**config.mk**
```make
export PLATFORM = ihp-sg13g2
export DESIGN_NAME = color_clear_engine_flat
export DESIGN_NICKNAME = d
export VERILOG_FILES = /design/src/rtl/color_clear_if.sv /design/src/rtl/color_clear_engine.sv /design/src/flat_wrapper.sv
export SDC_FILE = /design/constraint.sdc
export NUM_CORES = 1
export LEC_CHECK = 0
export ABC_AREA = 1
export BUFFER_PORTS_ARGS = -buffer_cell sg13g2_buf_2
export CAP_MARGIN = 20
export CORE_ASPECT_RATIO = 1.75
export CORE_UTILIZATION = 57
export CTS_BUF_LIST = sg13g2_buf_4 sg13g2_buf_8
export CTS_CLUSTER_SIZE = 5
export DETAILED_ROUTE_END_ITERATION = 10
export GPL_TIMING_DRIVEN = 0
export PLACE_DENSITY = 0.84
export SLEW_MARGIN = 15
export SYNTH_ARGS = -nofsm -noshare
export SYNTH_HDL_FRONTEND = slang
export SYNTH_SLANG_ARGS = --single-unit
```
**constraint.sdc**
```tcl
create_clock -name clk -period 1.65 [get_ports clk]
set_input_delay 0.165 -clock clk [delete_from_list [all_inputs] [get_ports clk]]
set_output_delay 0.165 -clock clk [all_outputs]
set_load 0.05 [all_outputs]
```
**src/rtl/color_clear_if.sv**
```systemverilog
// ----------------------------------------------------------------------------
// color_clear_if
// Purpose : Bundles the colour-register controller side (pass-through writes,
//           clear request) and the frame-buffer write port of the colour
//           clear engine into one interface.
// Ports   : in_addr/in_data/in_we     pass-through write from controller
//           clear_request/fill_data   clear pulse and fill byte
//           fb_grant                  frame buffer accepts the write this cycle
//           fb_addr/fb_data/fb_write_enable  registered frame-buffer write
//           clear_in_progress         controller write blocking
//           dropped_write             sticky lost-write flag
//           clear_done                only with COLOR_CLEAR_DONE_EN defined
// Modports: master = controller / frame-buffer side, slave = engine.
// ----------------------------------------------------------------------------
interface color_clear_if #(
    parameter int ADDR_W = 14
);
    logic [ADDR_W-1:0] in_addr;
    logic [7:0]        in_data;
    logic              in_we;
    logic              clear_request;
    logic [7:0]        fill_data;
    logic              fb_grant;
    logic [ADDR_W-1:0] fb_addr;
    logic [7:0]        fb_data;
    logic              fb_write_enable;
    logic              clear_in_progress;
    logic              dropped_write;
`ifdef COLOR_CLEAR_DONE_EN
    logic              clear_done;
`endif

    modport master (
        output in_addr, in_data, in_we, clear_request, fill_data, fb_grant,
        input  fb_addr, fb_data, fb_write_enable, clear_in_progress, dropped_write
`ifdef COLOR_CLEAR_DONE_EN
        , input clear_done
`endif
    );

    modport slave (
        input  in_addr, in_data, in_we, clear_request, fill_data, fb_grant,
        output fb_addr, fb_data, fb_write_enable, clear_in_progress, dropped_write
`ifdef COLOR_CLEAR_DONE_EN
        , output clear_done
`endif
    );
endinterface

```
**src/rtl/color_clear_engine.sv**
```systemverilog
// ----------------------------------------------------------------------------
// color_clear_engine
// Purpose : Sits between the colour-register controller and the frame-buffer
//           A/B mux. Passes single-byte colour writes through with one cycle
//           of latency; on clear_request it owns the write port and fills
//           BASE_ADDR..BASE_ADDR+CELL_COUNT-1 with the latched fill byte, one
//           byte per granted cycle.
// Ports   : clk    clock
//           reset  synchronous, active-high reset
//           bus    color_clear_if.slave (see color_clear_if for signal list)
// Config  : COLOR_CLEAR_DONE_EN adds bus.clear_done, a registered one-cycle
//           pulse in the cycle clear_in_progress falls.
// ----------------------------------------------------------------------------
module color_clear_engine #(
    parameter int BASE_ADDR  = 8000,
    parameter int CELL_COUNT = 1000,
    parameter int ADDR_W     = 14
) (
    input  logic          clk,
    input  logic          reset,
    color_clear_if.slave  bus
);

    localparam int CNT_W = $clog2(CELL_COUNT + 1);
    localparam logic [ADDR_W-1:0] BASE_A   = ADDR_W'(BASE_ADDR);
    localparam logic [CNT_W-1:0]  LAST_CNT = CNT_W'(CELL_COUNT - 1);

    // The fill region must fit in the address space without wrapping.
    if (BASE_ADDR + CELL_COUNT - 1 > (2 ** ADDR_W) - 1) begin : g_range_err
        $error("color_clear_engine: colour region exceeds address space");
    end

    // PEND: clear accepted but a held pass-through write must complete first.
    typedef enum logic [1:0] {
        ST_IDLE  = 2'd0,
        ST_PEND  = 2'd1,
        ST_CLEAR = 2'd2
    } state_e;

    state_e            state_q, state_d;
    logic [ADDR_W-1:0] fb_addr_q, fb_addr_d;
    logic [7:0]        fb_data_q, fb_data_d;
    logic              fb_we_q, fb_we_d;
    logic              cip_q, cip_d;
    logic              dropped_q, dropped_d;
    logic [7:0]        fill_q, fill_d;
    logic [CNT_W-1:0]  cnt_q, cnt_d;
    logic              slot_free_s;
`ifdef COLOR_CLEAR_DONE_EN
    logic              done_q, done_d;
`endif

    // Output slot can take a new write if empty or being accepted this cycle.
    assign slot_free_s = !fb_we_q || bus.fb_grant;

    // Next-state and next-output computation.
    always_comb begin
        state_d   = state_q;
        fb_addr_d = fb_addr_q;
        fb_data_d = fb_data_q;
        fb_we_d   = fb_we_q;
        cip_d     = cip_q;
        dropped_d = dropped_q;
        fill_d    = fill_q;
        cnt_d     = cnt_q;
`ifdef COLOR_CLEAR_DONE_EN
        done_d    = 1'b0;
`endif
        case (state_q)
            ST_IDLE: begin
                // Retire an accepted write; a stalled one keeps its contents.
                if (slot_free_s) begin
                    fb_we_d = 1'b0;
                end else begin
                    fb_we_d = fb_we_q;
                end
                if (bus.in_we) begin
                    if (slot_free_s) begin
                        fb_addr_d = bus.in_addr;
                        fb_data_d = bus.in_data;
                        fb_we_d   = 1'b1;
                    end else begin
                        dropped_d = 1'b1;
                    end
                end else begin
                    dropped_d = dropped_q;
                end
                if (bus.clear_request) begin
                    fill_d = bus.fill_data;
                    cnt_d  = {CNT_W{1'b0}};
                    cip_d  = 1'b1;
                    // Start straight away only if no write occupies the slot
                    // next cycle; otherwise wait for that write to complete.
                    if (slot_free_s && !bus.in_we) begin
                        state_d   = ST_CLEAR;
                        fb_addr_d = BASE_A;
                        fb_data_d = bus.fill_data;
                        fb_we_d   = 1'b1;
                    end else begin
                        state_d = ST_PEND;
                    end
                end else begin
                    state_d = ST_IDLE;
                end
            end
            ST_PEND: begin
                if (bus.in_we) begin
                    dropped_d = 1'b1;
                end else begin
                    dropped_d = dropped_q;
                end
                if (bus.fb_grant) begin
                    state_d   = ST_CLEAR;
                    fb_addr_d = BASE_A;
                    fb_data_d = fill_q;
                    fb_we_d   = 1'b1;
                    cnt_d     = {CNT_W{1'b0}};
                end else begin
                    state_d = ST_PEND;
                end
            end
            ST_CLEAR: begin
                if (bus.in_we) begin
                    dropped_d = 1'b1;
                end else begin
                    dropped_d = dropped_q;
                end
                if (bus.fb_grant) begin
                    if (cnt_q == LAST_CNT) begin
                        state_d = ST_IDLE;
                        fb_we_d = 1'b0;
                        cip_d   = 1'b0;
`ifdef COLOR_CLEAR_DONE_EN
                        done_d  = 1'b1;
`endif
                    end else begin
                        cnt_d     = cnt_q + CNT_W'(1);
                        fb_addr_d = fb_addr_q + ADDR_W'(1);
                    end
                end else begin
                    state_d = ST_CLEAR;
                end
            end
            default: begin
                state_d = ST_IDLE;
                fb_we_d = 1'b0;
                cip_d   = 1'b0;
            end
        endcase
    end

    // State and output registers with synchronous reset.
    always_ff @(posedge clk) begin
        if (reset) begin
            state_q   <= ST_IDLE;
            fb_addr_q <= {ADDR_W{1'b0}};
            fb_data_q <= 8'h00;
            fb_we_q   <= 1'b0;
            cip_q     <= 1'b0;
            dropped_q <= 1'b0;
            fill_q    <= 8'h00;
            cnt_q     <= {CNT_W{1'b0}};
`ifdef COLOR_CLEAR_DONE_EN
            done_q    <= 1'b0;
`endif
        end else begin
            state_q   <= state_d;
            fb_addr_q <= fb_addr_d;
            fb_data_q <= fb_data_d;
            fb_we_q   <= fb_we_d;
            cip_q     <= cip_d;
            dropped_q <= dropped_d;
            fill_q    <= fill_d;
            cnt_q     <= cnt_d;
`ifdef COLOR_CLEAR_DONE_EN
            done_q    <= done_d;
`endif
        end
    end

    assign bus.fb_addr           = fb_addr_q;
    assign bus.fb_data           = fb_data_q;
    assign bus.fb_write_enable   = fb_we_q;
    assign bus.clear_in_progress = cip_q;
    assign bus.dropped_write     = dropped_q;
`ifdef COLOR_CLEAR_DONE_EN
    assign bus.clear_done        = done_q;
`endif

endmodule

```
**src/flat_wrapper.sv**
```systemverilog
// flat-port wrapper written by rule: the top's interface ports become plain ports
module color_clear_engine_flat 
#(
    parameter int BASE_ADDR  = 8000,
    parameter int CELL_COUNT = 1000,
    parameter int ADDR_W     = 14
)
  (clk, reset, bus_in_addr, bus_in_data, bus_in_we, bus_clear_request, bus_fill_data, bus_fb_grant, bus_fb_addr, bus_fb_data, bus_fb_write_enable, bus_clear_in_progress, bus_dropped_write);
  color_clear_if #(.ADDR_W(ADDR_W)) bus_i ();
  input  logic clk;
  input  logic reset;
  input wire logic [$bits(bus_i.in_addr)-1:0] bus_in_addr;
  input wire logic [$bits(bus_i.in_data)-1:0] bus_in_data;
  input wire logic [$bits(bus_i.in_we)-1:0] bus_in_we;
  input wire logic [$bits(bus_i.clear_request)-1:0] bus_clear_request;
  input wire logic [$bits(bus_i.fill_data)-1:0] bus_fill_data;
  input wire logic [$bits(bus_i.fb_grant)-1:0] bus_fb_grant;
  output wire logic [$bits(bus_i.fb_addr)-1:0] bus_fb_addr;
  output wire logic [$bits(bus_i.fb_data)-1:0] bus_fb_data;
  output wire logic [$bits(bus_i.fb_write_enable)-1:0] bus_fb_write_enable;
  output wire logic [$bits(bus_i.clear_in_progress)-1:0] bus_clear_in_progress;
  output wire logic [$bits(bus_i.dropped_write)-1:0] bus_dropped_write;
  assign bus_i.in_addr = bus_in_addr;
  assign bus_i.in_data = bus_in_data;
  assign bus_i.in_we = bus_in_we;
  assign bus_i.clear_request = bus_clear_request;
  assign bus_i.fill_data = bus_fill_data;
  assign bus_i.fb_grant = bus_fb_grant;
  assign bus_fb_addr = bus_i.fb_addr;
  assign bus_fb_data = bus_i.fb_data;
  assign bus_fb_write_enable = bus_i.fb_write_enable;
  assign bus_clear_in_progress = bus_i.clear_in_progress;
  assign bus_dropped_write = bus_i.dropped_write;
  color_clear_engine #(.BASE_ADDR(BASE_ADDR), .CELL_COUNT(CELL_COUNT), .ADDR_W(ADDR_W)) u_core (.clk(clk), .reset(reset), .bus(bus_i));
endmodule
```
**ihp-sg13g2_excerpts/config.mk**
```make
# Excerpt of ihp-sg13g2/config.mk
# The design's config.mk overrides what is set with ?=.
export DONT_USE_CELLS += \
sg13g2_lgcp_1 \
sg13g2_sighold \
sg13g2_slgcp_1 \
sg13g2_dfrbp_2
export IO_PLACER_V ?= Metal2
export IO_PLACER_H ?= Metal3
export CORE_MARGIN ?= 17.5
export PLACE_DENSITY ?= 0.65
export MIN_ROUTING_LAYER    ?= Metal2
export MAX_ROUTING_LAYER    ?= Metal5
```
**ihp-sg13g2_excerpts/tech.lef**
```lef
# Excerpt of ihp-sg13g2/lef/sg13g2_tech.lef
LAYER Metal2
  TYPE ROUTING ;
  DIRECTION VERTICAL ;
  PITCH 0.48 ;
  WIDTH 0.20 ;
END Metal2
LAYER Metal3
  TYPE ROUTING ;
  DIRECTION HORIZONTAL ;
  PITCH 0.42 ;
  WIDTH 0.20 ;
END Metal3
LAYER Metal4
  TYPE ROUTING ;
  DIRECTION VERTICAL ;
  PITCH 0.48 ;
  WIDTH 0.20 ;
END Metal4
LAYER Metal5
  TYPE ROUTING ;
  DIRECTION HORIZONTAL ;
  PITCH 0.42 ;
  WIDTH 0.20 ;
END Metal5
# Excerpt of ihp-sg13g2/lef/sg13g2_stdcell.lef
SITE CoreSite
  CLASS CORE ;
  SIZE 0.48 BY 3.78 ;
END CoreSite
```
**ihp-sg13g2_excerpts/setRC.tcl**
```tcl
# Excerpt of ihp-sg13g2/setRC.tcl
# kohm/um and pF/um, for estimates until the routed wires are extracted.
set_layer_rc -layer Metal2 -resistance 2.53519E-03 -capacitance 1.69121E-04
set_layer_rc -layer Metal3 -resistance 1.54329E-03 -capacitance 1.82832E-04
set_layer_rc -layer Metal4 -resistance 6.31424E-04 -capacitance 1.66454E-04
set_layer_rc -layer Metal5 -resistance 6.84051E-04 -capacitance 8.57431E-05
set_wire_rc -signal -resistance 2.07259E-03 -capacitance 1.73072E-04
set_wire_rc -clock -resistance 2.48603E-03 -capacitance 1.44812E-04
```
**ihp-sg13g2_excerpts/cells.lib**
```liberty
/* Parts of the Liberty data used for synthesis and timing (excerpt, values as in the source). It
   holds, for a selection of cell families, the type with the most instances after synthesis of the
   first run. It also covers part of the worst setup path after synthesis of the first run. Some of
   that path's arcs have their delay table, with only the index points near the path's slews and
   loads. The other tables are samples, cut to their first index points. Other cells, attributes and
   tables are omitted. */
/* ihp-sg13g2/lib/sg13g2_stdcell_typ_1p20V_25C.lib */
library (sg13g2_stdcell_typ_1p20V_25C) {
  delay_model : table_lookup;
  capacitive_load_unit (1,pf);
  leakage_power_unit : "1pW";
  time_unit : "1ns";
  voltage_unit : "1V";
  nom_temperature : 25;
  nom_voltage : 1.2;
  operating_conditions (sg13g2_stdcell_typ_1p20V_25C) {
    process : 1;
    temperature : 25;
    voltage : 1.2;
  }
  lu_table_template (TIMING_DELAY_7x7ds1) {
    variable_1 : input_net_transition;
    variable_2 : total_output_net_capacitance;
  }
  power_lut_template (passive_POWER_7x1ds1) {
    variable_1 : input_transition_time;
  }
  cell (sg13g2_a21oi_1) {
    area : 9.072;
    cell_leakage_power : 114.477;
    pin (Y) {
      direction : "output";
      function : "!((A1*A2)+B1)";
      timing () {
        related_pin : "A1";
        timing_sense : negative_unate;
        timing_type : combinational;
        cell_fall (TIMING_DELAY_7x7ds1) {
          index_1 ("0.0186, 0.0966");
          index_2 ("0.001, 0.0234");
          values ( \
            "0.0394872, 0.134277", \
            "0.0686326, 0.176287" \
          );
        }
      }
    }
    pin (A1) {
      direction : "input";
      capacitance : 0.00301392;
    }
    pin (A2) {
      direction : "input";
      capacitance : 0.00304949;
    }
    pin (B1) {
      direction : "input";
      capacitance : 0.00287829;
    }
  }
  cell (sg13g2_dfrbpq_1) {
    area : 48.9888;
    cell_leakage_power : 510.516;
    pin (Q) {
      direction : "output";
      function : "IQ";
      timing () {
        related_pin : "CLK";
        timing_sense : non_unate;
        timing_type : rising_edge;
        cell_rise (TIMING_DELAY_7x7ds1) {
          index_1 ("0.0186, 0.0966");
          index_2 ("0.0648, 0.108");
          values ( \
            "0.336742, 0.456284", \
            "0.374646, 0.494267" \
          );
        }
      }
    }
    pin (CLK) {
      direction : "input";
      capacitance : 0.00276968;
      internal_power () {
        rise_power (passive_POWER_7x1ds1) {
          index_1 ("0.0186, 0.0966, 0.174");
          values ( \
            "0.0110468, 0.0106605, 0.0106869" \
          );
        }
      }
    }
    pin (D) {
      direction : "input";
      capacitance : 0.00141962;
    }
    pin (RESET_B) {
      direction : "input";
      capacitance : 0.00508666;
    }
    ff (IQ,IQN) {
      clear : "RESET_B'";
      clocked_on : "CLK";
      next_state : "D";
    }
  }
  cell (sg13g2_inv_1) {
    area : 5.4432;
    cell_leakage_power : 63.0032;
    pin (Y) {
      direction : "output";
      function : "!(A)";
    }
    pin (A) {
      direction : "input";
      capacitance : 0.00286745;
    }
  }
  cell (sg13g2_nand2_1) {
    area : 7.2576;
    cell_leakage_power : 81.2456;
    pin (Y) {
      direction : "output";
      function : "!(A*B)";
      timing () {
        related_pin : "A";
        timing_sense : negative_unate;
        timing_type : combinational;
        cell_rise (TIMING_DELAY_7x7ds1) {
          index_1 ("0.0186, 0.0966, 0.174");
          index_2 ("0.001, 0.0234, 0.039");
          values ( \
            "0.022718, 0.0868603, 0.130096", \
            "0.0437056, 0.129513, 0.174291", \
            "0.0541793, 0.163308, 0.213434" \
          );
        }
      }
    }
    pin (A) {
      direction : "input";
      capacitance : 0.00288593;
    }
    pin (B) {
      direction : "input";
      capacitance : 0.00297812;
    }
  }
  cell (sg13g2_nand3_1) {
    area : 9.072;
    pin (Y) {
      direction : "output";
      function : "!(A*B*C)";
      timing () {
        related_pin : "A";
        timing_sense : negative_unate;
        timing_type : combinational;
        cell_fall (TIMING_DELAY_7x7ds1) {
          index_1 ("0.0186, 0.0966, 0.174, 0.3294");
          index_2 ("0.001, 0.0234, 0.039");
          values ( \
            "0.0439296, 0.180243, 0.273306", \
            "0.0694206, 0.217081, 0.310674", \
            "0.0856332, 0.252329, 0.347774", \
            "0.108146, 0.311207, 0.416124" \
          );
        }
      }
    }
    pin (A) {
      direction : "input";
      capacitance : 0.00287977;
    }
    pin (B) {
      direction : "input";
      capacitance : 0.00300949;
    }
    pin (C) {
      direction : "input";
      capacitance : 0.00297917;
    }
  }
  cell (sg13g2_nand4_1) {
    area : 10.8864;
    pin (Y) {
      direction : "output";
      function : "!(A*B*C*D)";
      timing () {
        related_pin : "A";
        timing_sense : negative_unate;
        timing_type : combinational;
        cell_fall (TIMING_DELAY_7x7ds1) {
          index_1 ("0.0966, 0.174, 0.3294, 0.6408");
          index_2 ("0.001, 0.0234, 0.039");
          values ( \
            "0.0832838, 0.269501, 0.392465", \
            "0.101703, 0.302745, 0.426483", \
            "0.128065, 0.362824, 0.492718", \
            "0.166688, 0.458366, 0.607765" \
          );
        }
      }
    }
    pin (A) {
      direction : "input";
      capacitance : 0.00287103;
    }
    pin (B) {
      direction : "input";
      capacitance : 0.00301034;
    }
    pin (C) {
      direction : "input";
      capacitance : 0.00302907;
    }
    pin (D) {
      direction : "input";
      capacitance : 0.00299934;
    }
  }
  cell (sg13g2_nor3_2) {
    area : 16.3296;
    pin (Y) {
      direction : "output";
      function : "!(A+B+C)";
      timing () {
        related_pin : "C";
        timing_sense : negative_unate;
        timing_type : combinational;
        cell_rise (TIMING_DELAY_7x7ds1) {
          index_1 ("0.0966, 0.174, 0.3294");
          index_2 ("0.001, 0.0468, 0.078");
          values ( \
            "0.0695274, 0.282839, 0.420789", \
            "0.0837911, 0.313448, 0.451341", \
            "0.103388, 0.372808, 0.514885" \
          );
        }
      }
    }
    pin (A) {
      direction : "input";
      capacitance : 0.00575969;
    }
    pin (B) {
      direction : "input";
      capacitance : 0.0057518;
    }
    pin (C) {
      direction : "input";
      capacitance : 0.00557185;
    }
  }
  cell (sg13g2_o21ai_1) {
    area : 9.072;
    cell_leakage_power : 126.64;
    pin (Y) {
      direction : "output";
      function : "!((A1+A2)*B1)";
    }
    pin (A1) {
      direction : "input";
      capacitance : 0.00337155;
    }
    pin (A2) {
      direction : "input";
      capacitance : 0.0033406;
    }
    pin (B1) {
      direction : "input";
      capacitance : 0.00320963;
    }
  }
}
```
Word-level counts from Yosys, hierarchy flattened

Index checks and enable logic that the tools add are counted.

$add $sub $neg: 2
Multipliers: 0
Divide/modulo/power cells: 0
Order comparisons: 0
Equal/unequal tests: 12
Shifts and indexed selects: 0
Muxes and demuxes: 40
Bitwise gates (word level): 1
Reduce and logical (&&, ||, !) cells: 16

Operators by type and width:

| operator                                                                | count |
|---|---|
| 14-bit two-way mux                                                      | 7 |
| 14-bit case mux with 3 select lines                                     | 1 |
| 10-bit two-way mux                                                      | 4 |
| 8-bit two-way mux                                                       | 5 |
| 10-bit case mux with 3 select lines                                     | 1 |
| 8-bit case mux with 2 select lines                                      | 1 |
| 14-bit by 1-bit adder with 14-bit output, second input constant         | 1 |
| 1-bit two-way mux                                                       | 12 |
| 2-bit inequality test, second input constant                            | 6 |
| 4-bit AND reduction                                                     | 3 |
| 10-bit by 1-bit adder with 10-bit output, second input constant         | 1 |
| 10-bit equality test, second input constant                             | 1 |
| 2-bit two-way mux                                                       | 5 |
| 1-bit case mux with 3 select lines                                      | 2 |
| 2-bit case mux with 3 select lines                                      | 1 |
| 5-bit AND reduction                                                     | 1 |
| 2-bit by 1-bit inequality test with 1-bit output, second input constant | 2 |
| 2-bit AND reduction                                                     | 2 |
| 2-bit nonzero test                                                      | 2 |
| 3-bit by 2-bit inequality test with 1-bit output, second input constant | 1 |
| 3-bit AND reduction                                                     | 1 |
| 3-bit nonzero test                                                      | 1 |
| 2-bit by 1-bit equality test with 1-bit output, second input constant   | 1 |
| 2-bit equality test, second input constant                              | 1 |
| 7 further kinds                                                         | 8 |

Register bits: 45
Bits in latches: 0
Bits in writable memories: 0
ROM bits: 0
Bits of input ports: 35
Output and inout port bits: 25
Word-level logic and storage cells: 79
Memories kept: 0

Depth between registers and ports, before layout

Gate-level depths: netlist of the first run.

Depth after elaboration: 8
Depth in mapped cells: 12

Worst setup path after synthesis of the first run

Ideal clock, no wire load.

Path type: register to register
Start: register u_core.fb_addr_q[0], in the netlist u_core.bus.fb_addr[0]
End: register u_core.fb_addr_q[12], in the netlist u_core.bus.fb_addr[12]
Library setup time: 0.126 ns
Arrival time: 1.266 ns
Data required time: 1.524 ns
Path slack: 0.258 ns
Stages on the path, launching flop included: 10
Path buffers: 0
Period minus slack after synthesis: 1.392 ns
Path through: dfrbpq_1 -> nand3_1 -> nor3_1 -> nand4_1 -> nor3_2 -> nand3_1 -> nand2_1 -> nand3_1 -> nand2_1 -> a21oi_1

Word-level cells in the longest chain between the ends: 4

Ends and longest elaborated chain:

| item                                     | line                      | text |
|---|---|---|
| from (decl)                              | color_clear_engine.sv:41  | `logic [ADDR_W-1:0] fb_addr_q, fb_addr_d;` |
| from (signal assigned)                   | color_clear_engine.sv:156 | `fb_addr_q <= {ADDR_W{1'b0}};` |
| from (signal assigned)                   | color_clear_engine.sv:168 | `fb_addr_q <= fb_addr_d;` |
| 14-bit by 1-bit adder with 14-bit output | color_clear_engine.sv:138 | `fb_addr_d = fb_addr_q + ADDR_W'(1);` |
| 14-bit two-way mux                       | color_clear_engine.sv:129 | `if (cnt_q == LAST_CNT) begin` |
| 14-bit two-way mux                       | color_clear_engine.sv:128 | `if (bus.fb_grant) begin` |
| 14-bit case mux with 3 select lines      | color_clear_engine.sv:69  | `case (state_q)` |

Every way passes these cells. The select of a mux whose other input is x is not followed.
A chain may end at the register's enable or synchronous reset.

Final worst setup path of the first run

Start: register u_core.state_q[0]
End: register u_core.fb_data_q[6], in the netlist u_core.bus.fb_data[6]

Word-level cells in the longest chain between the ends: 3
Elaborated cells between the ends (all ways): 6

Ends and longest elaborated chain:

| item                                                                                     | line                      | text |
|---|---|---|
| from (decl)                                                                              | color_clear_engine.sv:40  | `state_e state_q, state_d;` |
| from (signal assigned)                                                                   | color_clear_engine.sv:167 | `state_q <= state_d;` |
| 2-bit by 1-bit equality test with 1-bit output / 2-bit zero test (equally long branches) | color_clear_engine.sv:69  |  |
| 2-bit inequality test (no source line) / 2-bit nonzero test (equally long branches)      | n/a                       |  |
| 2-bit AND reduction (no source line)                                                     | n/a                       |  |
| to (signal assigned)                                                                     | color_clear_engine.sv:169 | `fb_data_q <= fb_data_d;` |
| to (decl)                                                                                | color_clear_engine.sv:42  | `logic [7:0] fb_data_q, fb_data_d;` |

Parallel ways exist; a longest one is shown, timed or not.

Use of the excerpt's cells after synthesis of the first run

Instances and area:

| cell type        | count | area of all instances (µm²) |
|---|---|---|
| inv_1            | 52    | 283.0 |
| dfrbpq_1         | 45    | 2,204.5 |
| a21oi_1          | 45    | 408.2 |
| o21ai_1          | 45    | 408.2 |
| nand2_1          | 37    | 268.5 |
| nand3_1          | 12    | 108.9 |
| nor3_2           | 4     | 65.3 |
| nand4_1          | 3     | 32.7 |
| other types (16) | 103   | 966.4 |
| all cells        | 346   | 4,745.8 |

Slew, load and delay along the worst setup path after synthesis of the first run

Ideal clock, no wire load.

Path type: register to register
Launch clock arrival: 0.0000 ns

Arcs:

| cell type | timing arc | edge in and out | input slew (ns) | load capacitance (pF) | cell delay (ns) |
|---|---|---|---|---|---|
| dfrbpq_1  | CLK -> Q   | rise -> rise    | 0.0000          | 0.0673                | 0.3347 |
| nand3_1   | A -> Y     | rise -> fall    | 0.2792          | 0.0087                | 0.1667 |
| nor3_1    | C -> Y     | fall -> rise    | 0.1356          | 0.0118                | 0.1902 |
| nand4_1   | A -> Y     | rise -> fall    | 0.1946          | 0.0082                | 0.1717 |
| nor3_2    | C -> Y     | fall -> rise    | 0.1530          | 0.0088                | 0.1180 |
| nand3_1   | A -> Y     | rise -> fall    | 0.1095          | 0.0028                | 0.0846 |
| nand2_1   | A -> Y     | fall -> rise    | 0.0797          | 0.0029                | 0.0461 |
| nand3_1   | A -> Y     | rise -> fall    | 0.0582          | 0.0028                | 0.0686 |
| nand2_1   | A -> Y     | fall -> rise    | 0.0554          | 0.0030                | 0.0392 |
| a21oi_1   | A1 -> Y    | rise -> fall    | 0.0310          | 0.0014                | 0.0460 |

Arrival time: 1.2657 ns
Data required time: 1.5240 ns
Path slack: 0.2583 ns

==> results of run 1 <==
-- layout make-up --
class / count / area share (%)
tie cells: 45 / 5.60
inverters: 58 / 5.73
repair buffers: 69 / 10.5
multi-input cells: 231 / 36.4
clock buffers: 9 / 2.24
flip-flops and latches: 45 / 37.8
clock inverters: 3 / 0.280
plain buffers: 11 / 1.43
-- synth_stat cells --
master and n:
nor2_1 29, and3_1 2, nand3b_1 3, nor2_2 7, or2_1 1, buf_1 9, a21oi_1 45, nor3_2 4
a22oi_1 17, inv_1 52, nor3_1 7, inv_4 2, tiehi 1, nand4_1 3, buf_2 2, o21ai_1 45
nand2b_1 4, nor2b_1 4, a221oi_1 7, nand2_2 4, nand2_1 37, dfrbpq_1 45, nand3_1 12, inv_2 4
-- layer usage --
metal,vias up,routed length (um),global-route usage (%),share of wire (%)
Metal1,1407,-,-,-
Metal2,1177,5860,27.1,56
Metal3,139,3620,11.1,35
Metal4,0,926,1.78,8.9
Metal5,-,0,0,0
-- registers in the layout (all words and copies together) (netlist names) --
register                      cells
u_core.bus.fb_write_enable        1
u_core.bus.fb_data                8
u_core.bus.fb_addr               14
u_core.state_q                    2
u_core.bus.clear_in_progress      1
u_core.bus.dropped_write          1
u_core.cnt_q                     10
u_core.fill_q                     8
-- tightest hold or removal path: cells and delay by family --
kind | cells | cell delay, ns
compound gates | 1 | 0.06
buf+inv | 1 | 0.06
simple gates | 1 | 0.04
-- metrics by stage --
step,worst slack (ns),util (%),area (sq um)
after floorplan,0.258,-,5070
after detailed placement,0.135,70.5,5670
final,0.137,72.5,5830
after global routing,-0.000809,72.5,5830
after CTS,0.117,72.3,5820
after global placement,0.181,69.5,5590
-- logic make-up (layout without fill, tap and decap cells) --
| logic type | Yosys count | after routing | synth area share [%] |
|---|---|---|---|
| AO/OA/AOI/OAI | 114 | 114 | 23.2 |
| flip-flops | 45 | 45 | 46.5 |
| buffers and inverters | 69 | 150 | 8.79 |
| other | 1 | 45 | 0.153 |
| AND/OR/NAND/NOR | 117 | 117 | 21.4 |
-- repair_timing --
action	in CTS	in global routing
gates resized for setup	0	3
endpoints found under the setup margin	0	5
hold buffers	0	0
endpoints found under the hold margin	0	0
-- final timing paths --
check	from	end	cells after the start
setup reg to reg	u_core.state_q[0]	u_core.bus.fb_data[6]	10
hold / removal	bus_in_addr[0]	u_core.bus.fb_addr[0]	3
hold reg to reg	u_core.bus.fb_data[7]	u_core.bus.fb_data[7]	2
setup / recovery	u_core.state_q[0]	u_core.bus.fb_data[6]	10
-- report_power, final --
group	switching [mW]	internal [mW]
registers	0.0452	1.60
clock network	0.249	0.206
logic	0.381	0.159
==> impl_metrics.py, run 1 <==
metrics = {
    "sta": {
        "layout_min_cycle_time_ns": 1.51,
        "min_period_over_period_pct": 91.7,
        "fanout_violations": 0,
        "holdWs_ns": 0.126,
        "setup_tns_ns": 0,
        "fin_skew_ns": 0.00813,
        "fmax_mhz": 661,
        "finalHoldViolations": 0,
        "setup_viol_count_final": 0,
        "tightest_slew_ns": 0.268,
        "slew-limit-headroom_pct": 89.3,
        "final_max_slew_viol_count": 0,
    },
    "pwr": {
        "powerDensity_nw_per_um2": 453,
        "power_mw": 2.64,
        "peakVddDrop_uv": 5260,
        "p_leak_nw": 161,
    },
    "critical_path": {
        "crit_path_max_fanout": 8,
        "crit_required_ns": 1.74,
        "max_stage_delay_ns": 0.23,
        "crit_arrival_ns": 1.61,
        "startpoint_type": "register",
        "r2r_slack_ns": 0.14,
        "crit_path_cell_trace": "inv_1 > nor2_1 > buf_1 > buf_1 > buf_1 > buf_1 > o21ai_1 > nand2_1 > nand3b_1 > a21oi_1",
        "cpLargestDelayFamily": "buffers and inverters",
        "crit_buf_inv": 5,
        "critical_path_class": "reg2reg",
        "cp-end-kind": "register",
        "path_common_cell": "buf_1",
        "crit_slowest_cell": "dfrbpq_1",
    },
    "floorplanning": {
        "placementRows": 31,
        "die_h_um": 156,
        "die_w_um": 104,
        "core-area_sq_um": 8040,
        "io_pins": 60,
        "initial_core_util_pct": 59.0,
        "die-area_sq_um": 16200,
        "tap_cells": 0,
    },
    "synth": {
        "avgSynthCellArea_sq_um": 13.7,
        "synth_area_sq_um": 4750,
        "yosysWarnings": 1,
        "synth_cell_types": 24,
        "synthCells": 346,
        "synth.largest_area_cell": "dfrbpq_1",
        "synth.area.top_cells": "dfrbpq_1 (46%), a21oi_1 (8.6%), o21ai_1 (8.6%)",
        "ys_seq_area_share_pct": 46.5,
        "synthDominantCellAreaShare_pct": 46.5,
        "ys_ff_latch": 45,
    },
    "global_routing": {
        "grt.overflow.total": 0,
        "first_global_vias": 2678,
        "grt_pass1_wl_um": 16700,
        "track_usage_pct": 9.42,
        "grt_start_max_net_pins": 9,
        "antenna_found_initial": 0,
    },
    "routing": {
        "drtAntennaViolNets": 0,
        "wl_um": 10400,
        "vias": 2723,
        "drt_first_pass_iters": 5,
        "route.detailed.drc": 0,
        "via_per_inst": 5.78,
        "drt_iter0_markers": 242,
        "wl_per_cell_um": 22.1,
    },
    "finish": {
        "instances_no_fill": 471,
        "drive_gt1_share_pct": 19.7,
        "syn_to_final_growth_pct": 22.8,
        "n_fill_cell": 413,
        "multi_input_comb_area_sq_um": 2120,
        "antenna_cells": 0,
        "layout_commonest_cell": "buf_2",
        "fin_nets": 505,
        "regArea_sq_um": 2200,
        "final_cell_mix": "buf_2 (62), inv_1 (55)",
    },
    "cts": {
        "cts_setup_buffers": 0,
        "cts_sinks": 45,
        "cts_max_level": 3,
        "insertion_delay_ns": 0.23,
        "cts_buffer_depth": 2,
        "clk_pin_slew_worst_paths_ns": 0.05,
        "cts_tree": "built",
        "cts-buffers-inserted": 9,
        "cts-root-buf": "buf_4",
    },
    "placed_design": {
        "io_buffers": 58,
        "place_congestion": 0.517,
        "dp.cells": 459,
        "dp_hpwl_um": 8540,
    },
    "outcome": {
        "status": "finished clean",
    },
    "worst_hold_path": {
        "hold_class": "in2reg",
    },
    "flow_run": {
        "maxCapViolations": 0,
    },
}
(Power assumes the default switching activity.)
==> run 2, diff against run 1 <==
--- a/config.mk
+++ b/config.mk
@@ -7,13 +7,12 @@
 export LEC_CHECK = 0
 export ABC_AREA = 1
-export BUFFER_PORTS_ARGS = -buffer_cell sg13g2_buf_2
 export CAP_MARGIN = 20
 export CORE_ASPECT_RATIO = 1.75
-export CORE_UTILIZATION = 57
+export CORE_UTILIZATION = 60
 export CTS_BUF_LIST = sg13g2_buf_4 sg13g2_buf_8
 export CTS_CLUSTER_SIZE = 5
 export DETAILED_ROUTE_END_ITERATION = 10
-export GPL_TIMING_DRIVEN = 0
-export PLACE_DENSITY = 0.84
+export DONT_BUFFER_PORTS = 1
+export PLACE_DENSITY = 0.79
 export SLEW_MARGIN = 15
 export SYNTH_ARGS = -nofsm -noshare
==> constraint.sdc (replaced) <==
create_clock -name clk -period 1.65 [get_ports clk]
set_input_delay 0.165 -clock clk [delete_from_list [all_inputs] [get_ports clk]]
set_output_delay 0.165 -clock clk [all_outputs]
set_load 0.02 [all_outputs]
==> run 2 against run 1 <==
Effect of this change: final cell count decreased by 12%; worst setup slack improved by 0.040 ns; utilization fell by 2.0 points; critical endpoint is now u_core.bus.fb_addr[13]; combinational power decreased by 40%; sequential share of layout area increased by 3.6 points; fmax rose by 2.7%; sequential power grew 4%; register-to-register slack better by 0.04 ns; power is 6.3% lower; first-iteration DRC count down 8.3%; global-route usage is 0.21 points lower; count of clock-buffer cells in the layout did not move.
==> impl_metrics.py, run 2 (synthesis gave the netlist of run 1 again) <==
metrics = {
    "floorplanning": {
        "core-area_sq_um": 7570,
        "initial_core_util_pct": 62.7,
        "io_pins": 60,
        "die_w_um": 102,
        "placementRows": 30,
        "tap_cells": 0,
        "die_h_um": 153,
        "die-area_sq_um": 15600,
    },
    "placed_design": {
        "io_buffers": 0,
        "dp_hpwl_um": 7810,
        "dp.cells": 395,
        "place_congestion": 0.513,
    },
    "routing": {
        "drt_iter0_markers": 222,
        "via_per_inst": 6.09,
        "route.detailed.drc": 0,
        "drt_first_pass_iters": 4,
        "drtAntennaViolNets": 0,
        "wl_per_cell_um": 24.1,
        "vias": 2527,
        "wl_um": 9980,
    },
    "outcome": {
        "status": "finished clean",
    },
    "cts": {
        "cts-root-buf": "buf_4",
        "cts_max_level": 3,
        "cts-resized-gates": 0,
        "cts_buffer_depth": 2,
        "cts_sinks": 45,
        "cts_tree": "built",
        "insertion_delay_ns": 0.24,
        "cts-buffers-inserted": 9,
        "clk_pin_slew_worst_paths_ns": 0.05,
    },
    "sta": {
        "slew-limit-headroom_pct": 87.4,
        "tightest_slew_ns": 0.316,
        "finalHoldViolations": 0,
        "setup_viol_count_final": 0,
        "layout_min_cycle_time_ns": 1.47,
        "fin_skew_ns": 0.00899,
        "final_max_slew_viol_count": 0,
        "fmax_mhz": 679,
        "min_period_over_period_pct": 89.3,
        "fanout_violations": 0,
    },
    "global_routing": {
        "antenna_found_initial": 0,
        "first_global_vias": 2290,
        "track_usage_pct": 9.21,
        "grt_pass1_wl_um": 15600,
        "grt.overflow.total": 0,
        "grt_start_max_net_pins": 23,
    },
    "pwr": {
        "p_comb_share_pct": 13.1,
        "p_leak_nw": 156,
        "powerDensity_nw_per_um2": 464,
        "peakVddDrop_uv": 6420,
        "internal-power_mw": 1.90,
        "p_sw_mw": 0.568,
        "power_frac_clock_pct": 18.3,
        "power_frac_seq_pct": 68.6,
        "switching_share_pct": 23.0,
        "power_mw": 2.47,
    },
    "finish": {
        "drive_gt1_share_pct": 7.47,
        "antenna_cells": 0,
        "final_cell_mix": "inv_1 (55), o21ai_1 (45), a21oi_1 (45), dfrbpq_1 (45), tiehi (45)",
        "fin_nets": 449,
        "layout_commonest_cell": "inv_1",
        "instances_no_fill": 415,
        "syn_to_final_growth_pct": 12.3,
        "largest_reg_flops": 14,
    },
    "critical_path": {
        "startpoint_type": "register",
        "crit_path_max_fanout": 4,
        "crit_arrival_ns": 1.58,
        "crit_required_ns": 1.76,
        "cp-end-kind": "register",
        "critical_path_class": "reg2reg",
    },
    "flow_run": {
        "maxCapViolations": 0,
    },
    "worst_hold_path": {
        "hold_class": "in2reg",
    },
}
==> run 2: power by group through the flow <==
| stage | clock network, mW | registers (mW) | logic [mW] |
|---|---|---|---|
| 2_1_floorplan | 0 | 1.69 | 0.240 |
| 3_3_place_gp | 0 | 1.72 | 0.300 |
| 3_5_place_dp | 0 | 1.72 | 0.307 |
| 4_1_cts | 0.463 | 1.70 | 0.318 |
| 5_1_grt | 0.496 | 1.71 | 0.368 |
| 6_report | 0.453 | 1.70 | 0.324 |
==> run 2: per-layer routing <==
layer / wire length [um] / GRT usage (%) / share of wire, %
Metal3: 3690 / 11.0 / 37
Metal4: 741 / 0.469 / 7.4
Metal5: 0 / 0 / 0
Metal2: 5550 / 27.8 / 56
==> run 2: worst paths after layout <==
path / from / end / slack (ns) / cells after the start
max: u_core.bus.fb_addr[2] / u_core.bus.fb_addr[13] / 0.18 / 11
min: reset / u_core.bus.fb_addr[11] / 0.04 / 2
max reg2reg: u_core.bus.fb_addr[2] / u_core.bus.fb_addr[13] / 0.18 / 11
min reg2reg: u_core.fill_q[1] / u_core.fill_q[1] / 0.30 / 2
==> run 2: per-stage QoR <==
stage / hold slack [ns] / instance area [sq um] / TNS (ns) / util, % / worst slack, ns
4_1_cts: 0.0389 / 5280 / 0 / 69.8 / 0.152
3_5_place_dp: 0.233 / 5100 / 0 / 67.4 / 0.180
3_3_place_gp: 0.229 / 5100 / 0 / 67.4 / 0.199
5_1_grt: 0.0212 / 5330 / -0.0110 / 70.4 / -0.0110
6_report: 0.0430 / 5330 / 0 / 70.4 / 0.177
2_1_floorplan: 0.270 / 5070 / 0 / - / 0.388
==> run 2: worst max-delay path, stage by stage (launching register included) <==
cell and delay (ns):
dfrbpq_1 0.28, inv_1 0.09, nor3_2 0.15, nand3_1 0.15
nor3_2 0.12, nand3_1 0.11, buf_4 0.11, nor3_2 0.10
nand2_1 0.07, nand2_1 0.04, nand3_1 0.07, a21oi_1 0.07
==> run 2: final cells by class <==
class,instances,area (sq um)
tie cells,45,327
inverters,58,334
flip-flops and latches,45,2200
clock buffers,9,131
fillers,400,2240
multi-input cells,231,2120
clock inverters,3,16.3
repair buffers,24,200
==> run 2: what timing repair did <==
action | 4_1_cts | 5_1_grt
setup buffers | 0 | 2
hold buffers | 2 | 0
endpoints found under the hold margin | 22 | 0
endpoints found under the setup margin | 0 | 2
==> run 3, diff against run 2 <==
Settings changed: CTS_CLUSTER_DIAMETER from default to 80, PLACE_DENSITY 0.79 to 0.86, RECOVER_POWER from default to 25.
==> run 3 against run 2 <==
Effect of this change: sequential power hardly changed; global-route usage hardly changed; utilization is 0.17 points lower; highest routed layer unchanged; power is 0.10% lower; wire length is 3.1% lower; fmax is 1.3% lower; sequential cell count stayed put; via count is 2.0% lower; count of clock-buffer cells in the layout stayed put; largest power group unchanged.
==> impl_metrics.py, run 3 (synthesis gave the netlist of run 1 again) <==
metrics = {
    "finish": {
        "final_cell_mix": "inv_1 (55), o21ai_1 (45), a21oi_1 (45), dfrbpq_1 (45), tiehi (45)",
        "layout_commonest_cell": "inv_1",
        "n_fill_cell": 386,
        "drive_gt1_share_pct": 7.26,
        "syn_to_final_growth_pct": 12.0,
        "antenna_cells": 0,
        "largest_reg_flops": 14,
        "fin_nets": 447,
        "finalInstanceArea_sq_um": 5320,
    },
    "worst_hold_path": {
        "min_from": "bus_in_addr[0]",
        "min_path_cells": 2,
        "hold_class": "in2reg",
        "hold_path_end": "u_core.bus.fb_addr[0]",
    },
    "critical_path": {
        "crit_slowest_cell": "dfrbpq_1",
        "critical_path_class": "reg2reg",
        "r2r_slack_ns": 0.16,
        "max_stage_delay_ns": 0.29,
        "crit_required_ns": 1.75,
        "crit_buf_inv": 0,
        "cp-end-kind": "register",
        "reg2regPathDepth": 10,
        "crit_arrival_ns": 1.59,
        "cpLargestDelayFamily": "simple AND/OR/NAND/NOR gates",
        "r2r_end": "u_core.bus.fb_addr[13]",
        "crit_path_cell_trace": "nand2_2 > nor3_2 > nand3_1 > nor3_2 > nand3_1 > nor3_2 > nand2_1 > nand2_1 > nand3_1 > a21oi_1",
        "startpoint_type": "register",
        "crit_path_max_fanout": 4,
        "r2r_start": "u_core.bus.fb_addr[1]",
    },
    "sta": {
        "fin_skew_ns": 0.00716,
        "tightest_slew_ns": 0.276,
        "final_max_slew_viol_count": 0,
        "finalHoldViolations": 0,
        "slew-limit-headroom_pct": 89.0,
        "setup_viol_count_final": 0,
        "grt_setup_unrepaired": "no",
        "setup_tns_ns": 0,
        "layout_min_cycle_time_ns": 1.49,
        "fanout_violations": 0,
        "fmax_mhz": 670,
        "min_period_over_period_pct": 90.4,
        "holdWs_ns": 0.0547,
    },
    "floorplanning": {
        "io_pins": 60,
        "die_h_um": 153,
        "core-area_sq_um": 7570,
        "initial_core_util_pct": 62.7,
        "die-area_sq_um": 15600,
        "tap_cells": 0,
        "placementRows": 30,
        "die_w_um": 102,
    },
    "cts": {
        "cts_max_level": 3,
        "cts_tree": "built",
        "cts-resized-gates": 0,
        "insertion_delay_ns": 0.23,
        "cts_sinks": 45,
        "cts_buffer_depth": 2,
        "cts-buffers-inserted": 9,
        "clk_pin_slew_worst_paths_ns": 0.05,
        "cts-root-buf": "buf_4",
    },
    "global_routing": {
        "antenna_found_initial": 0,
        "first_global_vias": 2468,
        "track_usage_pct": 9.20,
        "grt_pass1_wl_um": 15700,
        "grt_start_max_net_pins": 17,
        "grt.overflow.total": 0,
    },
    "pwr": {
        "peakVddDrop_uv": 5430,
        "p_leak_nw": 158,
        "powerDensity_nw_per_um2": 465,
    },
    "routing": {
        "route.detailed.drc": 0,
        "metal3_wirelength_um": 3600,
        "drtAntennaViolNets": 0,
        "via_per_inst": 6.00,
        "vias": 2477,
        "wl_um": 9680,
        "wl_metal4_um": 659,
        "drt_first_pass_iters": 4,
        "metal2Wirelength_um": 5420,
        "wl_per_cell_um": 23.4,
        "drt_iter0_markers": 184,
    },
    "placed_design": {
        "place_congestion": 0.524,
        "placed_area_sq_um": 5100,
        "io_buffers": 0,
        "dp_hpwl_um": 7590,
    },
    "outcome": {
        "status": "finished clean",
    },
    "flow_run": {
        "maxCapViolations": 0,
    },
}
run 3: report_power, final:
group	switching, mW	total (mW)	internal [mW]
Clock	0.245	0.452	0.206
Sequential	0.0972	1.70	1.60
Combinational	0.223	0.324	0.101
run 3: worst max-delay path by stage:
| stage | start | to | slack, ns | cells after the start |
|---|---|---|---|---|
| floorplan | u_core.bus.fb_addr[0] | u_core.bus.fb_addr[12] | 0.39 | 9 |
| global placement | u_core.bus.fb_addr[2] | u_core.bus.fb_addr[11] | 0.23 | 9 |
| detailed placement | u_core.bus.fb_addr[2] | u_core.bus.fb_addr[13] | 0.16 | 10 |
| CTS | u_core.bus.fb_addr[2] | u_core.bus.fb_addr[13] | 0.13 | 10 |
| global route | u_core.cnt_q[0] | u_core.cnt_q[6] | 0.02 | 10 |
| finish | u_core.bus.fb_addr[1] | u_core.bus.fb_addr[13] | 0.16 | 10 |
run 3: per-layer routing:
metal / vias to the layer above / GRT usage (%) / part of all wire [%]
Metal5: - / 0 / 0
Metal4: 0 / 1.25 / 6.8
Metal3: 74 / 11.8 / 37
Metal2: 1104 / 25.9 / 56
Metal1: 1299 / - / -
run 3: final cells by class:
class / count / area, sq um / area share (%)
clock inverter: 3 / 16.3 / 0.307
timing repair buffer: 22 / 187 / 3.52
sequential: 45 / 2200 / 41.5
multi-input combinational: 231 / 2120 / 39.8
inverter: 58 / 334 / 6.28
clock buffer: 9 / 131 / 2.46
tie: 45 / 327 / 6.14
run 3: stage by stage:
step	util (%)	power (mW)	worst slack, ns	std cells
floorplan	-	1.93	0.388	390
global placement	67.4	2.01	0.235	395
detailed placement	67.4	2.02	0.159	395
CTS	70.0	2.48	0.127	410
global route	70.3	2.57	0.0155	413
finish	70.3	2.47	0.158	413
run 3: what timing repair did:
action | CTS | global route
hold buffers | 3 | 0
hold endpoints to repair | 16 | 0
endpoints found under the setup margin | 0 | 1
setup buffers | 0 | 1
